File: config.mk
export PLATFORM = asap7
export DESIGN_NAME = wb_lsu_master
export DESIGN_NICKNAME = d
export VERILOG_FILES = /design/src/rtl/wb_lsu_master.sv
export SDC_FILE = /design/constraint.sdc
export NUM_CORES = 1
export LEC_CHECK = 0
export ABC_CLOCK_PERIOD_IN_PS = 375
export BUFFER_PORTS_ARGS = -buffer_cell BUFx2_ASAP7_75t_R
export CAP_MARGIN = 10
export CORE_MARGIN = 3
export CORE_UTILIZATION = 50
export CORNER = TC
export DETAILED_ROUTE_END_ITERATION = 8
export HOLD_SLACK_MARGIN = 8.0
export PLACE_DENSITY = 0.77
export SYNTH_ARGS = -nofsm -noshare
export SYNTH_HDL_FRONTEND = slang
export SYNTH_SLANG_ARGS = --single-unit
File: constraint.sdc
# times in ps, capacitances in fF
create_clock -name clk -period 375 [get_ports clk]
set_clock_uncertainty 5 [all_clocks]
set_input_delay 37.5 -clock clk [delete_from_list [all_inputs] [get_ports clk]]
set_output_delay 37.5 -clock clk [all_outputs]
set_load 0.5 [all_outputs]
File: src/rtl/wb_lsu_master.sv
// Wishbone B4 classic-cycle load/store master: one bus transaction per core request,
// with lane steering, load extension and a single error response path.
module wb_lsu_master #(
    parameter int unsigned READ_DELAY     = 1,
    parameter int unsigned TIMEOUT_CYCLES = 255
) (
    input  logic        clk,
    input  logic        reset_n,
    input  logic        req_valid_i,
    output logic        req_ready_o,
    input  logic        req_we_i,
    input  logic [31:0] req_addr_i,
    input  logic [1:0]  req_size_i,
    input  logic        req_unsigned_i,
    input  logic [31:0] req_wdata_i,
    output logic        resp_valid_o,
    output logic [31:0] resp_rdata_o,
    output logic        resp_err_o,
    output logic        cyc_o,
    output logic        stb_o,
    output logic        we_o,
    output logic [31:0] adr_o,
    output logic [3:0]  sel_o,
    output logic [31:0] dat_o,
    input  logic [31:0] dat_i,
    input  logic        ack_i,
    input  logic        err_i
);

    localparam int unsigned TMO_W = (TIMEOUT_CYCLES > 1) ? $clog2(TIMEOUT_CYCLES) : 1;
    localparam logic [TMO_W-1:0] TMO_LAST =
        TMO_W'((TIMEOUT_CYCLES == 0) ? 0 : TIMEOUT_CYCLES - 1);

    typedef enum logic [1:0] {
        IDLE      = 2'd0,
        WAIT_ACK  = 2'd1,
        WAIT_DATA = 2'd2,
        RESP      = 2'd3
    } state_e;

    state_e             state_q, state_d;
    logic               we_q, we_d;
    logic [1:0]         off_q, off_d;
    logic [1:0]         size_q, size_d;
    logic               uns_q, uns_d;
    logic               err_q, err_d;
    logic [31:0]        rword_q, rword_d;
    logic [TMO_W-1:0]   tmo_q, tmo_d;
    logic               ready_q, ready_d;
    logic               cyc_q, cyc_d;
    logic               bus_we_q, bus_we_d;
    logic [31:0]        adr_q, adr_d;
    logic [3:0]         sel_q, sel_d;
    logic [31:0]        dat_q, dat_d;
    logic               rvalid_q, rvalid_d;
    logic [31:0]        rdata_q, rdata_d;
    logic               rerr_q, rerr_d;

    // Size 3 is never legal; half and word must be naturally aligned.
    function automatic logic is_misaligned(input logic [1:0] size, input logic [1:0] off);
        case (size)
            2'd0:    is_misaligned = 1'b0;
            2'd1:    is_misaligned = off[0];
            2'd2:    is_misaligned = |off;
            default: is_misaligned = 1'b1;
        endcase
    endfunction

    function automatic logic [3:0] lane_sel(input logic [1:0] size, input logic [1:0] off);
        case (size)
            2'd0:    lane_sel = 4'b0001 << off;
            2'd1:    lane_sel = off[1] ? 4'b1100 : 4'b0011;
            default: lane_sel = 4'b1111;
        endcase
    endfunction

    function automatic logic [31:0] lane_wdata(input logic [1:0] size, input logic [31:0] wdata);
        case (size)
            2'd0:    lane_wdata = {4{wdata[7:0]}};
            2'd1:    lane_wdata = {2{wdata[15:0]}};
            default: lane_wdata = wdata;
        endcase
    endfunction

    // Pick the addressed lane out of the bus word and extend it to 32 bits.
    function automatic logic [31:0] load_extend(input logic [31:0] word, input logic [1:0] off,
                                                input logic [1:0] size, input logic uns);
        logic [7:0]  b;
        logic [15:0] h;
        b = word[{off, 3'b000} +: 8];
        h = word[{off[1], 4'b0000} +: 16];
        case (size)
            2'd0:    load_extend = uns ? {24'b0, b} : {{24{b[7]}}, b};
            2'd1:    load_extend = uns ? {16'b0, h} : {{16{h[15]}}, h};
            default: load_extend = word;
        endcase
    endfunction

    always_ff @(posedge clk or negedge reset_n) begin
        if (!reset_n) begin
            state_q  <= IDLE;
            we_q     <= 1'b0;
            off_q    <= 2'd0;
            size_q   <= 2'd0;
            uns_q    <= 1'b0;
            err_q    <= 1'b0;
            rword_q  <= 32'd0;
            tmo_q    <= '0;
            ready_q  <= 1'b1;
            cyc_q    <= 1'b0;
            bus_we_q <= 1'b0;
            adr_q    <= 32'd0;
            sel_q    <= 4'd0;
            dat_q    <= 32'd0;
            rvalid_q <= 1'b0;
            rdata_q  <= 32'd0;
            rerr_q   <= 1'b0;
        end else begin
            state_q  <= state_d;
            we_q     <= we_d;
            off_q    <= off_d;
            size_q   <= size_d;
            uns_q    <= uns_d;
            err_q    <= err_d;
            rword_q  <= rword_d;
            tmo_q    <= tmo_d;
            ready_q  <= ready_d;
            cyc_q    <= cyc_d;
            bus_we_q <= bus_we_d;
            adr_q    <= adr_d;
            sel_q    <= sel_d;
            dat_q    <= dat_d;
            rvalid_q <= rvalid_d;
            rdata_q  <= rdata_d;
            rerr_q   <= rerr_d;
        end
    end

    always_comb begin
        state_d  = state_q;
        we_d     = we_q;
        off_d    = off_q;
        size_d   = size_q;
        uns_d    = uns_q;
        err_d    = err_q;
        rword_d  = rword_q;
        tmo_d    = tmo_q;
        cyc_d    = cyc_q;
        bus_we_d = bus_we_q;
        adr_d    = adr_q;
        sel_d    = sel_q;
        dat_d    = dat_q;
        rvalid_d = 1'b0;
        rdata_d  = rdata_q;
        rerr_d   = rerr_q;

        case (state_q)
            IDLE: begin
                if (req_valid_i) begin
                    we_d   = req_we_i;
                    off_d  = req_addr_i[1:0];
                    size_d = req_size_i;
                    uns_d  = req_unsigned_i;
                    if (is_misaligned(req_size_i, req_addr_i[1:0])) begin
                        err_d   = 1'b1;
                        state_d = RESP;
                    end else begin
                        err_d    = 1'b0;
                        tmo_d    = '0;
                        cyc_d    = 1'b1;
                        bus_we_d = req_we_i;
                        adr_d    = {req_addr_i[31:2], 2'b00};
                        sel_d    = lane_sel(req_size_i, req_addr_i[1:0]);
                        dat_d    = lane_wdata(req_size_i, req_wdata_i);
                        state_d  = WAIT_ACK;
                    end
                end
            end
            WAIT_ACK: begin
                // err_i wins over a simultaneous ack_i
                if (err_i) begin
                    err_d   = 1'b1;
                    cyc_d   = 1'b0;
                    state_d = RESP;
                end else if (ack_i) begin
                    cyc_d = 1'b0;
                    if (we_q) begin
                        state_d = RESP;
                    end else if (READ_DELAY == 0) begin
                        rword_d = dat_i;
                        state_d = RESP;
                    end else begin
                        state_d = WAIT_DATA;
                    end
                end else if ((TIMEOUT_CYCLES != 0) && (tmo_q == TMO_LAST)) begin
                    err_d   = 1'b1;
                    cyc_d   = 1'b0;
                    state_d = RESP;
                end else begin
                    tmo_d = tmo_q + TMO_W'(1);
                end
            end
            WAIT_DATA: begin
                rword_d = dat_i;
                state_d = RESP;
            end
            RESP: begin
                rvalid_d = 1'b1;
                rerr_d   = err_q;
                rdata_d  = (err_q || we_q) ? 32'd0 : load_extend(rword_q, off_q, size_q, uns_q);
                state_d  = IDLE;
            end
            default: state_d = IDLE;
        endcase

        ready_d = (state_d == IDLE);
    end

    assign req_ready_o  = ready_q;
    assign cyc_o        = cyc_q;
    assign stb_o        = cyc_q;
    assign we_o         = bus_we_q;
    assign adr_o        = adr_q;
    assign sel_o        = sel_q;
    assign dat_o        = dat_q;
    assign resp_valid_o = rvalid_q;
    assign resp_rdata_o = rdata_q;
    assign resp_err_o   = rerr_q;

endmodule
==> results of run 1 <==
## repair_timing
item / in CTS / in global routing
hold buffers: 231 / 1
resized for setup: 0 / 0
hold endpoints to repair: 158 / 1
## cells by family (layout without fill, tap and decap cells)
logic type | after synthesis | in the layout | synth area share
other cells | 2 | 154 | 0.000778
compound gates | 248 | 248 | 0.249
simple gates | 170 | 170 | 0.134
fa+ha+maj | 1 | 1 | 0.00117
xor+xnor | 4 | 4 | 0.00570
flops | 152 | 152 | 0.512
buf+inv | 202 | 640 | 0.0965
## sequential cells by signal, indices dropped and copies added, names as in the netlist, 2 cells and up
name and flops:
tmo_q 8, off_q 2, rword_q 32, sel_o 4, resp_rdata_o 32, adr_o 30
size_q 2, state_q 2, dat_o 32
## metal layers
metal | vias to the layer above | routed length (um)
M1 | 3563 | -
M6 | 0 | 0
M5 | 0 | 214
M7 | - | 0
M2 | 5168 | 966
M3 | 782 | 1510
M4 | 123 | 575
## power breakdown
group          internal [mW]  leakage [nW]  switching, mW
clock network          0.220          7.04          0.213
registers              0.762          25.6          0.160
logic                  0.578          79.8          0.553
total                   1.56           112          0.926
## cell type report
| class | instances | area, sq um |
|---|---|---|
| inverter | 150 | 6.59 |
| multi-input combinational | 423 | 43.9 |
| tap | 108 | 3.15 |
| timing repair buffer | 458 | 33.9 |
| clock buffer | 19 | 3.62 |
| tie | 154 | 6.74 |
| fill | 1072 | 60.4 |
| clock inverter | 13 | 2.20 |
| sequential | 152 | 57.6 |
## how the worst max path moves through the flow
stage	depth (start not counted)	from	slack [ps]	to
finish	4	state_q[1]	34	adr_o[10]
global route	4	state_q[1]	26	adr_o[10]
CTS	4	state_q[1]	42	dat_o[1]
detailed placement	4	state_q[1]	43	adr_o[11]
global placement	4	state_q[1]	45	dat_o[5]
floorplan	6	off_q[1]	102	resp_rdata_o[31]
## critical path, cell delays in order (launching register included)
cell and delay (ps):
DFFASRHQNx1 86, NAND3x1 60, AO21x2 40, BUFx3 73
AO21x1 40
## metrics by stage
stage	hold slack [ps]	total power, mW	cell area [sq um]
floorplan	5.83	1.68	119
global placement	51.3	1.97	135
detailed placement	51.9	1.98	135
CTS	8.17	2.49	158
global route	8.14	2.58	158
finish	10.6	2.49	158
## cells in the final DEF (no fill, tap or decap), drive strengths merged, types with 19 or more instances in the layout
cell and instances:
BUF 477, INV 159, DFFASRHQN 152, TIEHI 152, AO21 82, NAND2 54, AND2 54, OA211 35
AOI21 28, OAI21 24, AND3 23, AO22 23, OA21 21, NOR2 19
==> impl_metrics.py, run 1 <==
metrics = {
    "logic_synthesis": {
        "netlist_instances": 779,
        "synth_cell_types": 38,
        "yosysWarningCount": 1,
        "ys_seq_area_frac": 0.512,
        "syn-cell-area_sq_um": 112,
        "avgSynthCellArea_sq_um": 0.144,
        "yosysTopAreaCellShare": 0.512,
        "yosysMostFrequentCell": "DFFASRHQNx1",
        "synthTopCellsByCount": "DFFASRHQNx1, INVx1, AO21x1, AND2x2, NAND2x1",
        "synth_top_area_cell": "DFFASRHQNx1",
        "synth_seq_cells": 152,
        "async_flop_share": 1.00,
        "synthFlopType": "DFFASRHQNx1",
        "synthTopCellsByArea": "DFFASRHQNx1, AO21x1, INVx1",
    },
    "floorplan": {
        "num_rows": 54,
        "fp.dieW_um": 21.0,
        "initial_core_util": 0.516,
        "core_area_sq_um": 218,
        "boundaryPins": 211,
        "die_area_sq_um": 441,
        "dieHeight_um": 21.0,
    },
    "placement": {
        "dp.cells": 1213,
        "gp_congestion": 0.567,
        "portBuffers": 208,
        "dp_hpwl_mm": 2.31,
        "pre_cts_ws_ps": 43.2,
    },
    "timing": {
        "setup_violations": 0,
        "tns_ps": 0,
        "fin_ws_ps": 34.0,
        "hold_viol": 0,
        "rsz0062_at_grt": "no",
        "fmax_mhz": 2930,
        "slew_viol_final": 0,
        "min_period_ps": 341,
        "relSlewSlack": 0.294,
        "worst_pin_slew_ps": 226,
        "period_share": 0.909,
    },
    "cts": {
        "clk_latency_ps": 85,
        "clk_pin_slew_ps": 16,
        "cts_tree": "built",
        "post-cts-setup-buffers": 0,
        "root_buffer": "BUFx4",
        "clk_path_buf_depth": 2,
        "htree_levels": 4,
        "cts_sinks": 152,
        "cts_buffers": 17,
    },
    "setup_path": {
        "cp_data_required_time_ps": 435,
        "critPathLaunchType": "register",
        "critPathKind": "register to register",
        "end_kind": "register",
        "r2r_cells": 4,
        "cp.arrival_ps": 401,
        "reg2reg_slack_ps": 34,
        "r2r-end": "adr_o[10]",
        "r2r_start": "state_q[1]",
        "crit_fanout": 49,
    },
    "run_status": {
        "outcome": "completed",
    },
    "global_route": {
        "grt_max_degree": 58,
        "m2_usage": 0.170,
        "grt_util_all_layers": 0.0887,
        "grt_overflow": 0,
        "grt_pass1_vias": 9140,
        "use_m3": 0.171,
        "grt_use_m4": 0.0594,
        "grt_first_pass_wirelength_mm": 4.92,
        "grt_busiest_layer": "M3",
    },
    "drt": {
        "dr.pass1.iters": 4,
        "drcViolationCount": 0,
        "drtAntennaViolNets": 0,
        "routed_wirelength_mm": 3.27,
        "drt-wirelength-per-cell_um": 2.21,
        "via_per_inst": 6.52,
        "vias": 9636,
        "drt_iter0_markers": 322,
    },
    "final_layout": {
        "syn_to_final_growth_pct": 40.3,
        "layout.nets": 1461,
        "diodes": 0,
        "stdcell_count": 1477,
        "drive_above_1_share": 0.466,
        "final_util": 0.723,
    },
    "power": {
        "powerDensity_nw_per_um2": 15800,
        "vdd_drop_max_v": 0.00580,
        "p_leak_nw": 112,
    },
    "job": {
        "maxCapViolations": 0,
    },
    "hold_path": {
        "hold_end": "dat_o[9]",
        "min_path_type": "input pin to register",
        "hold_depth": 5,
        "min_from": "req_wdata_i[9]",
    },
}
No activity file was read; power rests on OpenSTA's default activity.
==> inputs of run 2 (changes only) <==
--- a/config.mk
+++ b/config.mk
@@ -8,7 +8,6 @@
 export ABC_CLOCK_PERIOD_IN_PS = 375
 export BUFFER_PORTS_ARGS = -buffer_cell BUFx2_ASAP7_75t_R
 export CAP_MARGIN = 10
-export CORE_MARGIN = 3
 export CORE_UTILIZATION = 50
 export CORNER = TC
 export DETAILED_ROUTE_END_ITERATION = 8
==> impl_metrics.py, run 2 (synthesized netlist as in run 1, its figures left out) <==
metrics = {
    "run_status": {
        "outcome": "completed",
    },
    "setup_path": {
        "r2r_start": "state_q[1]",
        "crit_fanout": 34,
        "end_kind": "register",
        "crit_buf_inv": 1,
        "reg2reg_slack_ps": 26,
        "cp_slowest_cell": "DFFASRHQNx1",
        "cp_data_required_time_ps": 432,
        "slowest_delay_ps": 86,
        "crit_top_cell": "AOI21x1",
        "r2r_cells": 5,
        "r2r-end": "dat_o[17]",
        "crit_family": "compound AO/OA/AOI/OAI gates",
        "critPathLaunchType": "register",
        "cp.arrival_ps": 406,
        "critPathKind": "register to register",
        "cp_cell_sequence": "NAND3x1, AOI21x1, BUFx6f, OA211x2, AOI21x1",
    },
    "power": {
        "p_leak_nw": 112,
        "switchingPower_mw": 0.895,
        "p_comb_frac": 0.454,
        "power_mw": 2.45,
        "pwr-share-seq": 0.376,
        "powerDensity_nw_per_um2": 15600,
        "vdd_drop_max_v": 0.00584,
        "p_int_mw": 1.55,
        "clock_power_share": 0.170,
        "switching_share": 0.365,
    },
    "drt": {
        "via_per_inst": 6.46,
        "vias": 9548,
        "drtAntennaViolNets": 0,
        "drt_iter0_markers": 212,
        "drt-wirelength-per-cell_um": 1.85,
        "drcViolationCount": 0,
        "routed_wirelength_mm": 2.74,
        "dr.pass1.iters": 4,
    },
    "global_route": {
        "grt_util_all_layers": 0.118,
        "grt_pass1_vias": 9142,
        "grt_first_pass_wirelength_mm": 4.41,
        "grt_max_degree": 76,
        "grt_overflow": 0,
    },
    "timing": {
        "hold_viol": 0,
        "relSlewSlack": 0.471,
        "period_share": 0.931,
        "fmax_mhz": 2860,
        "worst_pin_slew_ps": 169,
        "rsz0062_at_grt": "no",
        "slew_viol_final": 0,
        "tns_ps": 0,
        "min_period_ps": 349,
        "setup_violations": 0,
        "fin_ws_ps": 25.9,
    },
    "cts": {
        "clk_path_buf_depth": 2,
        "cts_buffers": 17,
        "clk_latency_ps": 84,
        "clk_pin_slew_ps": 18,
        "cts_tree": "built",
        "cts_sinks": 152,
        "htree_levels": 4,
        "root_buffer": "BUFx4",
    },
    "hold_path": {
        "hold_end": "dat_o[21]",
        "min_from": "req_wdata_i[5]",
        "min_path_type": "input pin to register",
        "hold_depth": 5,
    },
    "job": {
        "maxCapViolations": 0,
    },
    "floorplan": {
        "num_rows": 55,
        "initial_core_util": 0.506,
        "dieHeight_um": 17.0,
        "core_area_sq_um": 222,
        "boundaryPins": 211,
        "die_area_sq_um": 289,
        "fp.dieW_um": 17.0,
    },
    "placement": {
        "pre_cts_ws_ps": 33.4,
        "portBuffers": 208,
        "dp_hpwl_mm": 1.85,
        "gp_congestion": 0.572,
    },
    "final_layout": {
        "mostFrequentLayoutCell": "BUFx2",
        "drive_above_1_share": 0.466,
        "layout.nets": 1461,
        "final_cell_mix": "BUFx2, DFFASRHQNx1, TIEHIx1",
        "diodes": 0,
        "syn_to_final_growth_pct": 39.8,
    },
}
-- run 2: changes by cell type in the layout (fill, tap and decap cells not counted), moves of 2 or more --
| cell | before | now |
|---|---|---|
| INVx5 | 6 | 1 |
| INVx4 | 1 | 5 |
| BUFx2 | 440 | 438 |
| BUFx6f | 2 | 4 |
-- run 2: how the worst max path moves through the flow --
stage	start	to	slack, ps	cells after the start
after detailed placement	state_q[1]	dat_o[17]	33	5
after global placement	state_q[1]	dat_o[16]	37	5
final	state_q[1]	dat_o[17]	26	5
after CTS	state_q[1]	dat_o[9]	33	5
after global routing	state_q[1]	dat_o[17]	14	5
after floorplan	off_q[1]	resp_rdata_o[31]	102	6
-- run 2: cell type report --
type / count / area, sq um
clock buffer: 19 / 3.62
clock inverter: 12 / 1.56
fill: 1081 / 64.9
inverter: 150 / 6.59
multi-input combinational: 423 / 43.9
sequential: 152 / 57.6
tap: 110 / 3.21
tie: 154 / 6.74
timing repair buffer: 458 / 34.0
-- run 2: metal layers --
metal	track usage	wire length, um	vias up
M3	0.243	1360	775
M1	-	-	3562
M7	0	0	-
M2	0.261	888	5076
M6	0	0	0
M5	0.0338	109	0
M4	0.0456	376	135
-- run 2: power groups by stage --
stage	Sequential (mW)	Combinational, mW	Clock (mW)
2_1_floorplan	0.900	0.780	0
3_3_place_gp	0.927	1.02	0
3_5_place_dp	0.928	1.03	0
4_1_cts	0.919	1.11	0.418
5_1_grt	0.932	1.17	0.433
6_report	0.921	1.11	0.416
-- run 2: repair_timing --
action,in CTS,in global routing
setup buffers,0,0
endpoints found under the hold margin,163,1
hold buffers,230,1
-- run 2: through the flow --
step | cells | hold WS [ps] | utilization | area [sq um]
after floorplan | 931 | 5.83 | - | 119
after global placement | 1216 | 51.8 | 0.608 | 135
after detailed placement | 1216 | 51.9 | 0.608 | 135
after CTS | 1477 | 8.12 | 0.708 | 157
after global routing | 1478 | 8.55 | 0.708 | 157
final | 1478 | 9.70 | 0.708 | 157
-- run 2: worst min-delay path: stages --
cell and delay, ps:
BUFx2 15, BUFx2 18, INVx1 10, OA211x2 26, AOI21x1 9
==> inputs of run 3 (changes only) <==
--- a/config.mk
+++ b/config.mk
@@ -8,8 +8,10 @@
 export ABC_CLOCK_PERIOD_IN_PS = 375
 export BUFFER_PORTS_ARGS = -buffer_cell BUFx2_ASAP7_75t_R
 export CAP_MARGIN = 10
+export CORE_MARGIN = 1.2
 export CORE_UTILIZATION = 50
 export CORNER = TC
+export CTS_BUF_LIST = BUFx16f_ASAP7_75t_R
 export DETAILED_ROUTE_END_ITERATION = 8
 export HOLD_SLACK_MARGIN = 8.0
 export PLACE_DENSITY = 0.77
==> impl_metrics.py, run 3 (synthesized netlist as in run 1, its figures left out) <==
metrics = {
    "timing": {
        "slew_viol_final": 0,
        "relSlewSlack": 0.526,
        "min_period_ps": 329,
        "setup_violations": 0,
        "rsz0062_at_grt": "no",
        "period_share": 0.878,
        "worst_pin_slew_ps": 152,
        "tns_ps": 0,
        "fmax_mhz": 3040,
        "hold_viol": 0,
    },
    "placement": {
        "dp_hpwl_mm": 1.87,
        "gp_congestion": 0.575,
        "portBuffers": 208,
        "dp.cells": 1209,
    },
    "final_layout": {
        "stdcell_count": 1302,
        "diodes": 0,
        "layout.nets": 1286,
        "mostFrequentLayoutCell": "BUFx2",
        "syn_to_final_growth_pct": 30.1,
        "final_cell_mix": "BUFx2, DFFASRHQNx1, TIEHIx1",
        "multi_input_area_sq_um": 43.9,
        "nFillCells": 1141,
        "drive_above_1_share": 0.387,
        "regArea_sq_um": 57.6,
    },
    "global_route": {
        "grt_first_pass_wirelength_mm": 4.04,
        "grt_overflow": 0,
        "grt_util_all_layers": 0.103,
        "grt_pass1_vias": 8066,
        "grt_max_degree": 76,
    },
    "drt": {
        "drt_iter0_markers": 211,
        "drtAntennaViolNets": 0,
        "m4_length_um": 373,
        "via_per_inst": 6.69,
        "wl_m2_um": 866,
        "vias": 8708,
        "dr.pass1.iters": 4,
        "routed_wirelength_mm": 2.59,
        "drt-wirelength-per-cell_um": 1.99,
        "wl_m3_mm": 1.22,
        "drcViolationCount": 0,
    },
    "cts": {
        "root_buffer": "BUFx16f",
        "clk_pin_slew_ps": 14,
        "clk_path_buf_depth": 2,
        "post-cts-setup-buffers": 0,
        "cts_tree": "built",
        "htree_levels": 4,
        "cts_buffers": 17,
        "clk_latency_ps": 64,
        "cts_sinks": 152,
    },
    "setup_path": {
        "end_kind": "register",
        "critPathKind": "register to register",
        "critPathLaunchType": "register",
        "r2r_start": "state_q[1]",
        "r2r_cells": 5,
        "crit_top_cell": "AO21x2",
        "r2r-end": "tmo_q[6]",
        "crit_fanout": 75,
        "slowest_delay_ps": 84,
        "cp_cell_sequence": "NAND3x1, AO21x2, BUFx6f, OA211x2, AO21x2",
        "cp.arrival_ps": 375,
        "reg2reg_slack_ps": 46,
        "cp_data_required_time_ps": 421,
        "endpoint": "tmo_q[6]",
        "crit_start": "state_q[1]",
        "crit_family": "compound AO/OA/AOI/OAI gates",
        "cp_slowest_cell": "DFFASRHQNx1",
        "crit_buf_inv": 1,
        "crit_cells": 5,
    },
    "floorplan": {
        "num_rows": 54,
        "boundaryPins": 211,
        "core_area_sq_um": 217,
        "initial_core_util": 0.518,
        "dieHeight_um": 17.4,
        "die_area_sq_um": 303,
        "fp.dieW_um": 17.4,
    },
    "hold_path": {
        "min_path_type": "input pin to register",
        "hold_depth": 3,
    },
    "job": {
        "maxCapViolations": 0,
    },
    "run_status": {
        "outcome": "completed",
    },
    "power": {
        "switchingPower_mw": 0.906,
        "pwr-share-seq": 0.368,
        "clock_power_share": 0.226,
        "p_comb_frac": 0.406,
        "p_leak_nw": 103,
        "vdd_drop_max_v": 0.00751,
        "p_int_mw": 1.62,
        "switching_share": 0.359,
        "powerDensity_nw_per_um2": 17300,
    },
}
-- run 3: changes by cell type in the layout (fill, tap and decap cells not counted), moves of 2 or more --
cell,delta
BUFx2,-170
BUFx16f,+17
BUFx10,-16
BUFx3,-6
BUFx8,-2
INVx4,-2
INVx5,+2
INVx6,+2
-- run 3: power groups by stage --
stage	logic, mW	registers (mW)	clock network [mW]
floorplan	0.780	0.900	0
global placement	1.01	0.932	0
detailed placement	1.01	0.936	0
CTS	1.03	0.929	0.573
global route	1.08	0.941	0.587
finish	1.03	0.929	0.571
-- run 3: cell type report --
class                           count  share of cell area
Sequential cell                   152               0.394
Multi-Input combinational cell    423               0.300
Timing Repair Buffer              283               0.145
Tie cell                          154              0.0460
Inverter                          150              0.0450
Clock buffer                       17              0.0373
Tap cell                          108              0.0215
Clock inverter                     15              0.0116
-- run 3: through the flow --
step | instance area [sq um] | utilization | hold WS, ps | setup slack, ps | power [mW]
2_1_floorplan | 119 | - | 5.83 | 102 | 1.68
3_3_place_gp | 135 | 0.620 | 51.5 | 52.2 | 1.94
3_5_place_dp | 135 | 0.620 | 51.9 | 46.6 | 1.95
4_1_cts | 146 | 0.671 | 8.05 | 42.8 | 2.53
5_1_grt | 146 | 0.673 | 8.24 | 37.1 | 2.61
6_report | 146 | 0.673 | 6.20 | 45.7 | 2.52
-- run 3: worst register-to-register path: stages (launching register included) --
cell and delay, ps:
DFFASRHQNx1 84, NAND3x1 48, AO21x2 42, BUFx6f 45
OA211x2 71, AO21x2 26
-- run 3: worst min path at each step --
stage / end / startpoint / slack (ps)
final: adr_o[23] / req_addr_i[23] / 6
after global routing: adr_o[23] / req_addr_i[23] / 8
after CTS: adr_o[26] / req_addr_i[26] / 8
after detailed placement: resp_rdata_o[10] / resp_rdata_o[10] / 52
after global placement: resp_rdata_o[15] / resp_rdata_o[15] / 51
after floorplan: req_ready_o / reset_n / 6
-- run 3: metal layers --
| metal | share of wire | vias to the layer above | global-route usage |
|---|---|---|---|
| M1 | - | 3213 | - |
| M2 | 0.33 | 4687 | 0.226 |
| M3 | 0.47 | 683 | 0.199 |
| M4 | 0.14 | 125 | 0.0512 |
| M5 | 0.048 | 0 | 0.0335 |
| M6 | 0 | 0 | 0 |
| M7 | 0 | - | 0 |
-- run 3: timing repair --
action	4_1_cts	5_1_grt
hold buffers	55	6
gates resized for setup	0	0
hold endpoints to repair	100	6
